[src/rtl/mmio_uart_tx_if.sv]
// CPU-side register bus of the memory-mapped UART transmitter.
// The master drives a strobe-qualified access; the slave returns registered load data.
interface mmio_uart_tx_if;
  logic        sel;
  logic        addr;
  logic        write_en;
  logic        read_en;
  logic [31:0] wdata;
  logic [31:0] rdata;

  modport master (output sel, output addr, output write_en, output read_en,
                  output wdata, input rdata);
  modport slave  (input sel, input addr, input write_en, input read_en,
                  input wdata, output rdata);
endinterface

[src/rtl/mmio_uart_tx.sv]
// Memory-mapped UART transmitter: TXDATA pushes into a FIFO drained as 8N1 frames on tx.
// Define UART_PARITY_EN to insert an even-parity bit between the data bits and the stop bit.
module mmio_uart_tx #(
  parameter int CLKS_PER_BIT = 217,
  parameter int FIFO_DEPTH   = 16,
  parameter int CNT_W        = 5
) (
  input  logic           clk_25mhz,
  input  logic           reset_n,
  mmio_uart_tx_if.slave  bus,
  output logic           tx,
  output logic           irq_empty
);

  localparam int PTR_W = CNT_W - 1;

`ifdef UART_PARITY_EN
  typedef enum logic [2:0] {S_IDLE, S_START, S_DATA, S_PARITY, S_STOP} state_t;
`else
  typedef enum logic [2:0] {S_IDLE, S_START, S_DATA, S_STOP} state_t;
`endif

  logic [7:0]       r_mem [FIFO_DEPTH];
  logic [PTR_W-1:0] r_wptr;
  logic [PTR_W-1:0] r_rptr;
  logic [CNT_W-1:0] r_count;
  logic             r_overflow;
  state_t           r_state;
  logic [15:0]      r_baud;
  logic [2:0]       r_bit_idx;
  logic [7:0]       r_shift;
  logic             r_tx;
  logic             r_irq_empty;
  logic [31:0]      r_rdata;
`ifdef UART_PARITY_EN
  logic             r_parity;
`endif

  logic        w_full;
  logic        w_empty;
  logic        w_busy;
  logic        w_wr_data;
  logic        w_push;
  logic        w_drop;
  logic        w_pop;
  logic        w_rd;
  logic        w_rd_status;
  logic        w_bit_end;
  logic [31:0] w_status;
  logic        w_unused;

  assign w_full      = (r_count == CNT_W'(FIFO_DEPTH));
  assign w_empty     = (r_count == '0);
  assign w_busy      = (r_state != S_IDLE);
  assign w_wr_data   = bus.sel & bus.write_en & ~bus.addr;
  // Fullness is judged before any same-cycle pop, so a write to a full FIFO always drops.
  assign w_push      = w_wr_data & ~w_full;
  assign w_drop      = w_wr_data & w_full;
  assign w_pop       = (r_state == S_IDLE) & ~w_empty;
  assign w_rd        = bus.sel & bus.read_en;
  assign w_rd_status = w_rd & bus.addr;
  assign w_bit_end   = (r_baud == 16'(CLKS_PER_BIT - 1));
  assign w_unused    = ^bus.wdata[31:8];

  always_comb begin
    w_status              = '0;
    w_status[CNT_W-1:0]   = r_count;
    w_status[8]           = w_empty;
    w_status[9]           = w_full;
    w_status[10]          = w_busy;
    w_status[11]          = r_overflow;
  end

  always_ff @(posedge clk_25mhz) begin
    if (w_push) r_mem[r_wptr] <= bus.wdata[7:0];
  end

  always_ff @(posedge clk_25mhz) begin
    if (!reset_n) begin
      r_wptr     <= '0;
      r_rptr     <= '0;
      r_count    <= '0;
      r_overflow <= 1'b0;
    end else begin
      if (w_push) r_wptr <= r_wptr + 1'b1;
      if (w_pop)  r_rptr <= r_rptr + 1'b1;
      case ({w_push, w_pop})
        2'b10:   r_count <= r_count + 1'b1;
        2'b01:   r_count <= r_count - 1'b1;
        default: r_count <= r_count;
      endcase
      // A dropped write in the same cycle as a STATUS read keeps the flag set.
      if (w_drop)           r_overflow <= 1'b1;
      else if (w_rd_status) r_overflow <= 1'b0;
    end
  end

  always_ff @(posedge clk_25mhz) begin
    if (!reset_n) begin
      r_rdata     <= '0;
      r_irq_empty <= 1'b1;
    end else begin
      if (w_rd) r_rdata <= bus.addr ? w_status : 32'h0;
      r_irq_empty <= w_empty & ~w_busy;
    end
  end

  always_ff @(posedge clk_25mhz) begin
    if (!reset_n) begin
      r_state   <= S_IDLE;
      r_baud    <= '0;
      r_bit_idx <= '0;
      r_tx      <= 1'b1;
    end else begin
      case (r_state)
        S_IDLE: begin
          r_tx   <= 1'b1;
          r_baud <= '0;
          if (w_pop) begin
            r_shift <= r_mem[r_rptr];
`ifdef UART_PARITY_EN
            r_parity <= ^r_mem[r_rptr];
`endif
            r_state <= S_START;
            r_tx    <= 1'b0;
          end
        end
        S_START: begin
          if (w_bit_end) begin
            r_baud    <= '0;
            r_bit_idx <= '0;
            r_state   <= S_DATA;
            r_tx      <= r_shift[0];
            r_shift   <= r_shift >> 1;
          end else begin
            r_baud <= r_baud + 16'd1;
          end
        end
        S_DATA: begin
          if (w_bit_end) begin
            r_baud <= '0;
            if (r_bit_idx == 3'd7) begin
`ifdef UART_PARITY_EN
              r_state <= S_PARITY;
              r_tx    <= r_parity;
`else
              r_state <= S_STOP;
              r_tx    <= 1'b1;
`endif
            end else begin
              r_bit_idx <= r_bit_idx + 3'd1;
              r_tx      <= r_shift[0];
              r_shift   <= r_shift >> 1;
            end
          end else begin
            r_baud <= r_baud + 16'd1;
          end
        end
`ifdef UART_PARITY_EN
        S_PARITY: begin
          if (w_bit_end) begin
            r_baud  <= '0;
            r_state <= S_STOP;
            r_tx    <= 1'b1;
          end else begin
            r_baud <= r_baud + 16'd1;
          end
        end
`endif
        S_STOP: begin
          r_tx <= 1'b1;
          if (w_bit_end) begin
            r_baud  <= '0;
            r_state <= S_IDLE;
          end else begin
            r_baud <= r_baud + 16'd1;
          end
        end
        default: begin
          r_state <= S_IDLE;
          r_baud  <= '0;
          r_tx    <= 1'b1;
        end
      endcase
    end
  end

  assign tx        = r_tx;
  assign irq_empty = r_irq_empty;
  assign bus.rdata = r_rdata;

endmodule

[src/flat_wrapper.sv]
// flat-port wrapper written by rule: the top's interface ports become plain ports
module mmio_uart_tx_flat 
#(
  parameter int CLKS_PER_BIT = 217,
  parameter int FIFO_DEPTH   = 16,
  parameter int CNT_W        = 5
)
  (clk_25mhz, reset_n, tx, irq_empty, bus_sel, bus_addr, bus_write_en, bus_read_en, bus_wdata, bus_rdata);
  mmio_uart_tx_if bus_i ();
  input  logic clk_25mhz;
  input  logic reset_n;
  output logic tx;
  output logic irq_empty;
  input wire logic [$bits(bus_i.sel)-1:0] bus_sel;
  input wire logic [$bits(bus_i.addr)-1:0] bus_addr;
  input wire logic [$bits(bus_i.write_en)-1:0] bus_write_en;
  input wire logic [$bits(bus_i.read_en)-1:0] bus_read_en;
  input wire logic [$bits(bus_i.wdata)-1:0] bus_wdata;
  output wire logic [$bits(bus_i.rdata)-1:0] bus_rdata;
  assign bus_i.sel = bus_sel;
  assign bus_i.addr = bus_addr;
  assign bus_i.write_en = bus_write_en;
  assign bus_i.read_en = bus_read_en;
  assign bus_i.wdata = bus_wdata;
  assign bus_rdata = bus_i.rdata;
  mmio_uart_tx #(.CLKS_PER_BIT(CLKS_PER_BIT), .FIFO_DEPTH(FIFO_DEPTH), .CNT_W(CNT_W)) u_core (.clk_25mhz(clk_25mhz), .reset_n(reset_n), .bus(bus_i), .tx(tx), .irq_empty(irq_empty));
endmodule
[config.mk]
export PLATFORM = asap7
export DESIGN_NAME = mmio_uart_tx_flat
export DESIGN_NICKNAME = d
export VERILOG_FILES = /design/src/rtl/mmio_uart_tx_if.sv /design/src/rtl/mmio_uart_tx.sv /design/src/flat_wrapper.sv
export SDC_FILE = /design/constraint.sdc
export NUM_CORES = 1
export LEC_CHECK = 0
export ABC_AREA = 1
export BUFFER_PORTS_ARGS = -buffer_cell BUFx4_ASAP7_75t_R
export CAP_MARGIN = 20
export CORE_AREA = 1.2 1.2 17.7 17.9
export CORNER = BC
export DETAILED_ROUTE_END_ITERATION = 10
export DIE_AREA = 0 0 18.9 19.1
export PLACE_DENSITY = 0.73
export SLEW_MARGIN = 10
export SYNTH_ARGS = -nofsm -noshare
export SYNTH_HDL_FRONTEND = slang
export SYNTH_SLANG_ARGS = --single-unit
[constraint.sdc]
# times in ps, capacitances in fF
create_clock -name clk_25mhz -period 400 [get_ports clk_25mhz]
set_clock_uncertainty 15 [all_clocks]
set_input_delay 20 -clock clk_25mhz [delete_from_list [all_inputs] [get_ports clk_25mhz]]
set_output_delay 20 -clock clk_25mhz [all_outputs]
set_load 10 [all_outputs]
==> impl_metrics.toml, run 1 <==
[run_status]
outcome = "complete, no violations"

[route]
via_per_inst = 6.945
drtIter0Drc = 153
drc = 0
postRouteAntennaNets = 0
wire_per_inst_um = 1.939
wl_um = 2600
firstDrtPassIters = 4
vias = 9313

[clocking]
htreeDepth = 4
cts_tree = "done"
clk_pin_slew_ps = 15
cts_buffers = 17
cts_sinks = 186
insertion_delay_ps = 65
root_buffer = "BUFx4"
clock_path_buffers = 2

[synth]
ys_types = 31
synth_seq_area_share = 0.3703
synth_flop_cell = "DFFHQNx1"
ys_warn_count = 1
synth_area_per_cell_sq_um = 0.1228
synth-seq-cells = 186
synth_area_sq_um = 146.5
synthArstFlopShare = 0
synth_cells = 1193

[timing]
relSlewSlack = 0.3858
fin_crit_sh = 0.8169
fin_crit_ps = 326.8
finalHoldViolCount = 0
tns_ps = 0
worstMarginPinSlew_ps = 196.5
postLayoutSetupSlackWorst_ps = 73.25
setup_viol = 0
slew_violations = 0
rsz0062_at_grt = "no"
max_freq_mhz = 3060

[global_routing]
track_usage = 0.08903
grt_max_degree = 74
grt_pass1_vias = 8464
grt_pass1_wl_um = 4201
grt-ovfl-total = 0

[finish]
mostFrequentLayoutCells = "228 x NOR2x1, 185 x DFFHQNx1, 128 x INVx1"
final_cell_area_sq_um = 154.8
nets = 1246
n_fill_cell = 1447
area_delta_synth_final_pct = 5.644
n_antenna_cell = 0
final_common_cell = "NOR2x1"
drive_above_1_share = 0.1903

[min_path]
hold_path_end = "u_core.r_mem[11][1]"
hold_start = "bus_wdata[1]"
hp-class = "in -> reg"
hold_depth = 5

[worst_setup_path]
start_kind = "flop"
critPathSlowestCell = "DFFHQNx1"
reg2regPathDepth = 13
r2r_setup_slack_ps = 73
worstPathArrival_ps = 362
worst_path_largest_cell_delay_ps = 53
end_kind = "flop"
required_ps = 435
r2r-end = "u_core.r_count[3]"
rr_startpoint = "u_core.r_state[0]"
crit_chain = "NAND2x1, INVx2, NAND2x2, INVx2, NAND2x1, INVx1, FAx1, INVx1, FAx1, XOR2x2, NAND3x1, OA21x2, AOI21x1"
worstSetupPathType = "reg -> reg"
critPathMaxFanout = 8

[job]
cap_violations = 0

[placement]
io_buffers = 24
dp_hpwl_um = 1671
pre_cts_ws_ps = 79.62
place_area_sq_um = 146.2
gp_congestion = 0.5504

[die]
num_rows = 61
start_util = 0.5418
dieWidth_um = 18.90
ios = 72
fp.dieH_um = 19.10
core_area_sq_um = 270.4
die-area_sq_um = 361.0

[power_and_ir_drop]
power_density_nw_per_um2 = 16370
ir_drop_v = 0.006557
p_leak_nw = 96.89
## sequential cells by signal (all words and copies together) (netlist names), named ones only
| name | cells |
|---|---|
| u_core.r_mem | 128 |
| u_core.r_baud | 16 |
| u_core.bus.rdata | 9 |
| u_core.r_shift | 8 |
| u_core.r_count | 5 |
| u_core.r_rptr | 4 |
| u_core.r_wptr | 4 |
| u_core.r_bit_idx | 3 |
| u_core.r_state | 2 |
| u_core.irq_empty | 1 |
| u_core.r_overflow | 1 |
| u_core.tx | 1 |
## cells in the mapped netlist (2+ instances only)
cell | n | area [sq um]
OR2x2 | 2 | 0.1750
OAI21x1 | 56 | 6.532
BUFx5 | 4 | 0.4666
AO21x1 | 103 | 9.010
NOR2x2 | 3 | 0.4374
AND3x1 | 27 | 2.362
FAx1 | 2 | 0.4082
INVx1 | 129 | 5.642
NAND2x2 | 12 | 1.750
NAND2x1 | 88 | 7.698
AND2x2 | 28 | 2.449
OA21x2 | 79 | 8.063
BUFx3 | 7 | 0.6124
XNOR2x2 | 3 | 0.4811
AO32x1 | 3 | 0.3499
NOR2x1 | 228 | 19.95
DFFHQNx1 | 186 | 54.24
BUFx2 | 67 | 4.884
XOR2x2 | 3 | 0.4811
BUFx6f | 14 | 2.041
NOR3x1 | 9 | 1.443
INVx2 | 2 | 0.1166
AO22x1 | 6 | 0.7873
AND4x1 | 4 | 0.4082
NAND3x1 | 17 | 2.726
AOI21x1 | 106 | 12.36
## cell type report
class                   instances  area [sq um]  share of cell area
repair buffers                 65         5.701             0.03684
multi-input cells             781         78.06              0.5044
clock buffers                  28         5.919             0.03825
inverters                     132         5.890             0.03806
clock inverters                 4        0.3645            0.002355
well taps                     122         3.558             0.02299
flip-flops and latches        186         54.25              0.3506
tie cells                      23         1.006            0.006501
## per-stage QoR
step,util,std cells,power (mW),hold WS [ps]
floorplan,-,1215,1.780,7.267
global placement,0.5408,1278,1.857,22.68
detailed placement,0.5408,1278,1.862,23.06
CTS,0.5724,1341,2.541,1.916
global route,0.5724,1341,2.607,3.554
finish,0.5724,1341,2.533,3.194
## critical path, delay by kind of cell (launching register included)
kind                     cells  cell delay (ps)
buffers and inverters        4               67
adder cells (fa/ha/maj)      2               42
AND/OR/NAND/NOR              4               75
flip-flops                   1               53
XOR/XNOR                     1               32
AO/OA/AOI/OAI                2               23
## cell families (layout without fill, tap and decap cells)
logic type | after synthesis | count (layout) | synth area share
DFF | 186 | 186 | 0.3703
buffers and inverters | 225 | 229 | 0.09655
other | 1 | 23 | 0.0002986
adders and majority gates | 2 | 2 | 0.002787
AOI/OAI and AO/OA | 353 | 353 | 0.2533
xor gates and xnor gates | 6 | 6 | 0.006569
and+or+nand+nor | 420 | 420 | 0.2702
## power breakdown
group,internal (mW),leakage [nW],switching [mW]
clock,0.419,5.93,0.271
sequential,0.832,28.0,0.0468
combinational,0.371,63.0,0.593
## worst max-delay path by stage
stage / from / endpoint / slack [ps]
2_1_floorplan: u_core.r_count[3] / u_core.r_count[3] / 101
3_3_place_gp: u_core.r_state[0] / u_core.r_count[3] / 83
3_5_place_dp: u_core.r_state[0] / u_core.r_count[3] / 80
4_1_cts: u_core.r_state[0] / u_core.r_count[3] / 77
5_1_grt: u_core.r_state[0] / u_core.r_count[3] / 58
6_report: u_core.r_state[0] / u_core.r_count[3] / 73
## layer usage
metal	vias to the layer above	wire length (um)	global-route usage
M1	3792	-	-
M2	5071	1101	0.2186
M3	394	1223	0.1733
M4	56	215	0.02129
M5	0	59	0.02102
M6	0	0	0
M7	-	0	0
## what timing repair did
| action | 4_1_cts | 5_1_grt |
|---|---|---|
| gates resized for setup | 0 | 0 |
| setup buffers | 0 | 0 |
| hold buffers | 31 | 0 |
| hold endpoints to repair | 156 | 0 |
| endpoints found under the setup margin | 0 | 0 |
Power figures use the tool's default switching activity.
==> run 2: changes to the inputs <==
- ABC_AREA: 1 -> 0
- CORE_AREA: 1.2 1.2 17.7 17.9 -> 1.2 1.2 16.7 16.9
- DIE_AREA: 0 0 18.9 19.1 -> 0 0 17.9 18.1
- PLACE_DENSITY: 0.73 -> 0.74
- clock period: 400 -> 330 ps (I/O delays scaled with it)
==> run 2 against run 1 <==
- die area down 10%
- design area down 11%
- area after synthesis decreased by 12%
- sequential share of layout area grew 4.3 points
- clock power up 12%
- flip-flop and latch count unchanged
- register-to-register slack worse by 20 ps
- global-route usage decreased by 0.11 points
- first-iteration DRC count up 9.8%
- largest cell class unchanged
- critical endpoint unchanged
- count of clock-buffer cells in the layout fell by 9
==> impl_metrics.toml, run 2 <==
[clocking]
clock_path_buffers = 2
cts_tree = "done"
postCtsHoldBufs = 31
postCtsSetupBuffers = 0
root_buffer = "BUFx4"
cts_sinks = 186
clk_pin_slew_ps = 15
cts_buffers = 17
insertion_delay_ps = 66
cts_resized = 0
htreeDepth = 4

[finish]
largest_register = "u_core.r_mem"
nets = 1053
drive_above_1_share = 0.2398
final_cell_area_sq_um = 138.0
largest_reg_flops = 128
final_common_cell = "DFFHQNx1"
n_fill_cell = 1224
mostFrequentLayoutCells = "185 x DFFHQNx1, 138 x AO21x1, 104 x NOR2x1"
n_antenna_cell = 0
area_delta_synth_final_pct = 7.059

[min_path]
hold_path_end = "u_core.r_mem[12][5]"
hold_start = "bus_wdata[5]"
hold_depth = 4
hp-class = "in -> reg"

[worst_setup_path]
crit_chain = "AND5x1, NOR2x1, AND2x2, FAx1, INVx1, FAx1, INVx1, AND3x1, OR3x1, AOI21x1"
required_ps = 370
r2r_setup_slack_ps = 53
worstPathArrival_ps = 317
r2r-end = "u_core.r_count[3]"
start_kind = "flop"
worst_path_largest_cell_delay_ps = 53
critPathMaxFanout = 6
end_kind = "flop"
critPathSlowestCell = "DFFHQNx1"
worstSetupPathType = "reg -> reg"
rr_startpoint = "u_core.r_count[3]"
reg2regPathDepth = 10

[synth]
synth_cells = 1007
synth-seq-cells = 186
ys_types = 35
yosysTopAreaCell = "DFFHQNx1"
synth.most_common_cell = "DFFHQNx1"
synth_flop_cell = "DFFHQNx1"
synth_seq_area_share = 0.4208
yosys-top-cells-count = "186 x DFFHQNx1, 138 x AO21x1, 104 x NOR2x1, 84 x BUFx2"
synth_area_per_cell_sq_um = 0.1280
synthArstFlopShare = 0
yosys-top-cells-area = "DFFHQNx1 42%, AO21x1 9.4%, NOR2x1 7.1%"
yosysTopAreaCellShare = 0.4208
synth_area_sq_um = 128.9
ys_warn_count = 1

[die]
num_rows = 57
ios = 72
fp.dieH_um = 18.10
die-area_sq_um = 324.0
dieWidth_um = 17.90
core_area_sq_um = 237.7
start_util = 0.5423

[power_and_ir_drop]
power_density_nw_per_um2 = 18550
ir_drop_v = 0.006877
p_leak_nw = 88.27

[route]
vias = 8353
drtIter0Drc = 168
via_per_inst = 7.327
postRouteAntennaNets = 0
wire_per_inst_um = 2.046
drc = 0
firstDrtPassIters = 4
wl_um = 2332

[global_routing]
grt_pass1_vias = 7382
grt_max_degree = 33
track_usage = 0.08788
grt_pass1_wl_um = 3692
grt-ovfl-total = 0

[timing]
tns_ps = 0
max_freq_mhz = 3611
relSlewSlack = 0.6135
setup_viol = 0
fin_crit_sh = 0.8392
fin_crit_ps = 276.9
worstMarginPinSlew_ps = 123.7
postLayoutSetupSlackWorst_ps = 53.07
rsz0062_at_grt = "no"
slew_violations = 0
whs_ps = 0.9408
finalHoldViolCount = 0

[run_status]
outcome = "complete, no violations"

[placement]
pre_cts_ws_ps = 54.24
place_area_sq_um = 128.6
dp_hpwl_um = 1510
gp_congestion = 0.5638
io_buffers = 24

[job]
cap_violations = 0
run 2: changes by cell type in the layout (fill, tap and decap cells not counted), sizes merged, moves of 24 or more:
cell	previous run	this run
OA211	0	40
OA21	79	25
NOR2	231	104
AOI21	106	4
INV	136	87
AO21	103	139
AND2	28	55
OR3	1	25
OAI21	56	28
run 2: power by group:
| group | switching (mW) | internal [mW] |
|---|---|---|
| Sequential | 0.0781 | 1.00 |
| Combinational | 0.370 | 0.338 |
| Clock | 0.385 | 0.388 |
| Total | 0.834 | 1.73 |
run 2: area by class of cell:
type | count | area (sq um) | area share
Tap cell | 114 | 3.324 | 0.02409
Inverter | 80 | 3.499 | 0.02536
Clock inverter | 13 | 2.858 | 0.02071
Sequential cell | 186 | 54.25 | 0.3932
Clock buffer | 19 | 4.039 | 0.02927
Multi-Input combinational cell | 636 | 63.00 | 0.4566
Timing Repair Buffer | 69 | 6.007 | 0.04353
Tie cell | 23 | 1.006 | 0.007291
run 2: stage by stage:
| step | instances | utilization | power (mW) |
|---|---|---|---|
| 2_1_floorplan | 1029 | - | 1.730 |
| 3_3_place_gp | 1074 | 0.5411 | 1.801 |
| 3_5_place_dp | 1074 | 0.5411 | 1.807 |
| 4_1_cts | 1137 | 0.5796 | 2.563 |
| 5_1_grt | 1140 | 0.5805 | 2.625 |
| 6_report | 1140 | 0.5805 | 2.560 |
run 2: layer usage:
layer | wire [um] | part of all wire | vias to the layer above | global-route usage
M6 | 0 | 0 | 0 | 0
M5 | 49 | 0.021 | 0 | 0.01647
M1 | - | - | 3360 | -
M7 | 0 | 0 | - | 0
M4 | 234 | 0.10 | 59 | 0.02426
M3 | 1107 | 0.47 | 398 | 0.1747
M2 | 940 | 0.40 | 4536 | 0.2127
run 2: worst max-delay path, delay by kind of cell, from the launching register on:
kind / cells / cell delay [ps]
AO/OA/AOI/OAI: 1 / 8
AND/OR/NAND/NOR: 5 / 123
buffers and inverters: 2 / 24
adder cells (fa/ha/maj): 2 / 43
flip-flops: 1 / 53
run 2: how the worst max path moves through the flow:
stage                      startpoint           endpoint  slack (ps)  depth (start not counted)
floorplan           u_core.r_count[3]  u_core.r_count[3]          51                         10
global placement    u_core.r_count[3]  u_core.r_count[3]          57                         10
detailed placement  u_core.r_count[3]  u_core.r_count[3]          54                         10
CTS                 u_core.r_count[3]  u_core.r_count[3]          53                         10
global route        u_core.r_count[3]  u_core.r_count[3]          43                         10
finish              u_core.r_count[3]  u_core.r_count[3]          53                         10
run 2: logic make-up (layout without fill, tap and decap cells):
| kind of cell | count (synthesis) | count (layout) | share of synthesized area |
|---|---|---|---|
| AO/OA/AOI/OAI | 271 | 271 | 0.2259 |
| XOR/XNOR | 11 | 11 | 0.01380 |
| adder cells (fa/ha/maj) | 2 | 2 | 0.003167 |
| buffers and inverters | 184 | 181 | 0.09005 |
| flip-flops | 186 | 186 | 0.4208 |
| other | 1 | 23 | 0.0003394 |
| AND/OR/NAND/NOR | 352 | 352 | 0.2459 |
==> run 3: changes to the inputs <==
- PLACE_DENSITY: 0.74 -> 0.76
- clock period: 330 -> 250 ps (I/O delays scaled with it)
==> run 3 against run 2 <==
- via count increased by 1.9%
- final cell count increased by 4.6%
- combinational power increased by 44%
- design area increased by 3.5%
- power increased by 33%
- critical path depth decreased by 1
- setup slack got worse by 48 ps
- maximum frequency increased by 13%
- global-route usage about the same
- register-to-register slack got worse by 48 ps
- core utilization increased by 2.0 points
- critical endpoint unchanged
==> impl_metrics.toml, run 3 (synthesized netlist as in run 2, its figures left out) <==
[run_status]
outcome = "complete, no violations"

[timing]
max_freq_mhz = 4081
relSlewSlack = 0.7537
fin_crit_sh = 0.9802
whs_ps = 0.7030
tns_ps = 0
postLayoutSetupSlackWorst_ps = 4.956
slew_violations = 0
finalHoldViolCount = 0
worstMarginPinSlew_ps = 78.82
setup_viol = 0
rsz0062_at_grt = "yes"
fin_crit_ps = 245.0

[power_and_ir_drop]
power_mw = 3.399
pwr-share-comb = 0.301
clockPowerShare = 0.288
switching_share = 0.3172
p_sw_mw = 1.078
seqPwrFrac = 0.411
ir_drop_v = 0.008583
p_leak_nw = 95.06
intPower_mw = 2.320
power_density_nw_per_um2 = 23810

[finish]
area_delta_synth_final_pct = 10.77
finalNonFillerCells = 1193
final_common_cell = "DFFHQNx1"
n_fill_cell = 1181
largest_register = "u_core.r_mem"
nets = 1106
drive_above_1_share = 0.2799
largest_reg_flops = 128
n_antenna_cell = 0
mostFrequentLayoutCells = "184 x DFFHQNx1, 138 x AO21x1, 103 x NOR2x1"

[route]
drc = 0
m3WireLength_um = 1155
wl_um = 2328
firstDrtPassIters = 4
wl_m2_um = 920
postRouteAntennaNets = 0
drtIter0Drc = 183
wire_per_inst_um = 1.951
via_per_inst = 7.133
m4RoutedLength_um = 219
vias = 8510

[worst_setup_path]
worstSetupPathType = "reg -> reg"
worst_path_largest_cell_delay_ps = 47
crit_chain = "AND4x2, AO211x2, AND2x4, FAx1, INVx1, FAx1, AND3x1, OR3x1, AOI21x1"
crit_family = "simple AND/OR/NAND/NOR gates"
critPathSlowestCell = "DFFHQNx1"
reg2regPathDepth = 9
critPathMaxFanout = 4
start_kind = "flop"
path_common_cell = "FAx1"
worst-path-buf-inv = 1
worstPathArrival_ps = 282
critical_path_depth = 9
end_kind = "flop"
required_ps = 287

[die]
dieWidth_um = 17.90
fp.dieH_um = 18.10
start_util = 0.5423
num_rows = 57
die-area_sq_um = 324.0
ios = 72
core_area_sq_um = 237.7

[job]
cap_violations = 0

[clocking]
cts_tree = "done"
cts_sinks = 186
clock_path_buffers = 2
insertion_delay_ps = 64
cts_buffers = 17
htreeDepth = 4
clk_pin_slew_ps = 15
cts_resized = 0
root_buffer = "BUFx4"

[min_path]
hp-class = "in -> reg"
hold_depth = 4

[placement]
pre_cts_ws_ps = 3.288
io_buffers = 24
placed_cells = 1113
gp_congestion = 0.5600
dp_hpwl_um = 1547

[global_routing]
track_usage = 0.08803
grt_max_degree = 29
grt_pass1_vias = 7561
grt_pass1_wl_um = 3704
grt-ovfl-total = 0
[run 3: repair_timing]
action	4_1_cts	5_1_grt
endpoints found under the hold margin	175	1
endpoints found under the setup margin	0	7
setup buffers	0	2
hold buffers	45	1
[run 3: through the flow]
stage,utilization,area (sq um)
2_1_floorplan,-,130.2
3_3_place_gp,0.5602,133.1
3_5_place_dp,0.5602,133.1
4_1_cts,0.5994,142.5
5_1_grt,0.6007,142.8
6_report,0.6007,142.8
[run 3: routing by layer]
metal,GRT usage,vias to the layer above,part of all wire
M1,-,3467,-
M2,0.2076,4598,0.40
M3,0.1819,397,0.50
M4,0.02137,48,0.094
M5,0.01635,0,0.014
M6,0,0,0
M7,0,-,0
[run 3: final cells by class]
class | count | area, sq um | area share
Multi-Input combinational cell | 636 | 63.29 | 0.4433
Inverter | 80 | 3.499 | 0.02451
Tap cell | 114 | 3.324 | 0.02328
Clock inverter | 12 | 1.881 | 0.01317
Timing Repair Buffer | 122 | 11.34 | 0.07945
Tie cell | 23 | 1.006 | 0.007047
Clock buffer | 20 | 4.155 | 0.02911
Sequential cell | 186 | 54.27 | 0.3801
[run 3: tightest hold or removal path, stage by stage]
cell    delay (ps)
BUFx2           10
BUFx4           17
BUFx2           28
AO21x1          23
[run 3: final timing paths]
kind / start / end / slack [ps]
max: u_core.r_count[1] / u_core.r_count[3] / 5
min: bus_wdata[2] / u_core.r_mem[4][2] / 0.7
max reg2reg: u_core.r_count[1] / u_core.r_count[3] / 5
min reg2reg: u_core.r_mem[9][2] / u_core.r_mem[9][2] / 20
[run 3: power groups by stage]
stage          registers [mW]  clock network [mW]  logic (mW)
4_1_cts                  1.40               0.981        1.02
3_3_place_gp             1.44                   0       0.997
3_5_place_dp             1.44                   0        1.00
5_1_grt                  1.40                1.01        1.07
2_1_floorplan            1.43                   0       0.865
6_report                 1.40               0.979        1.02
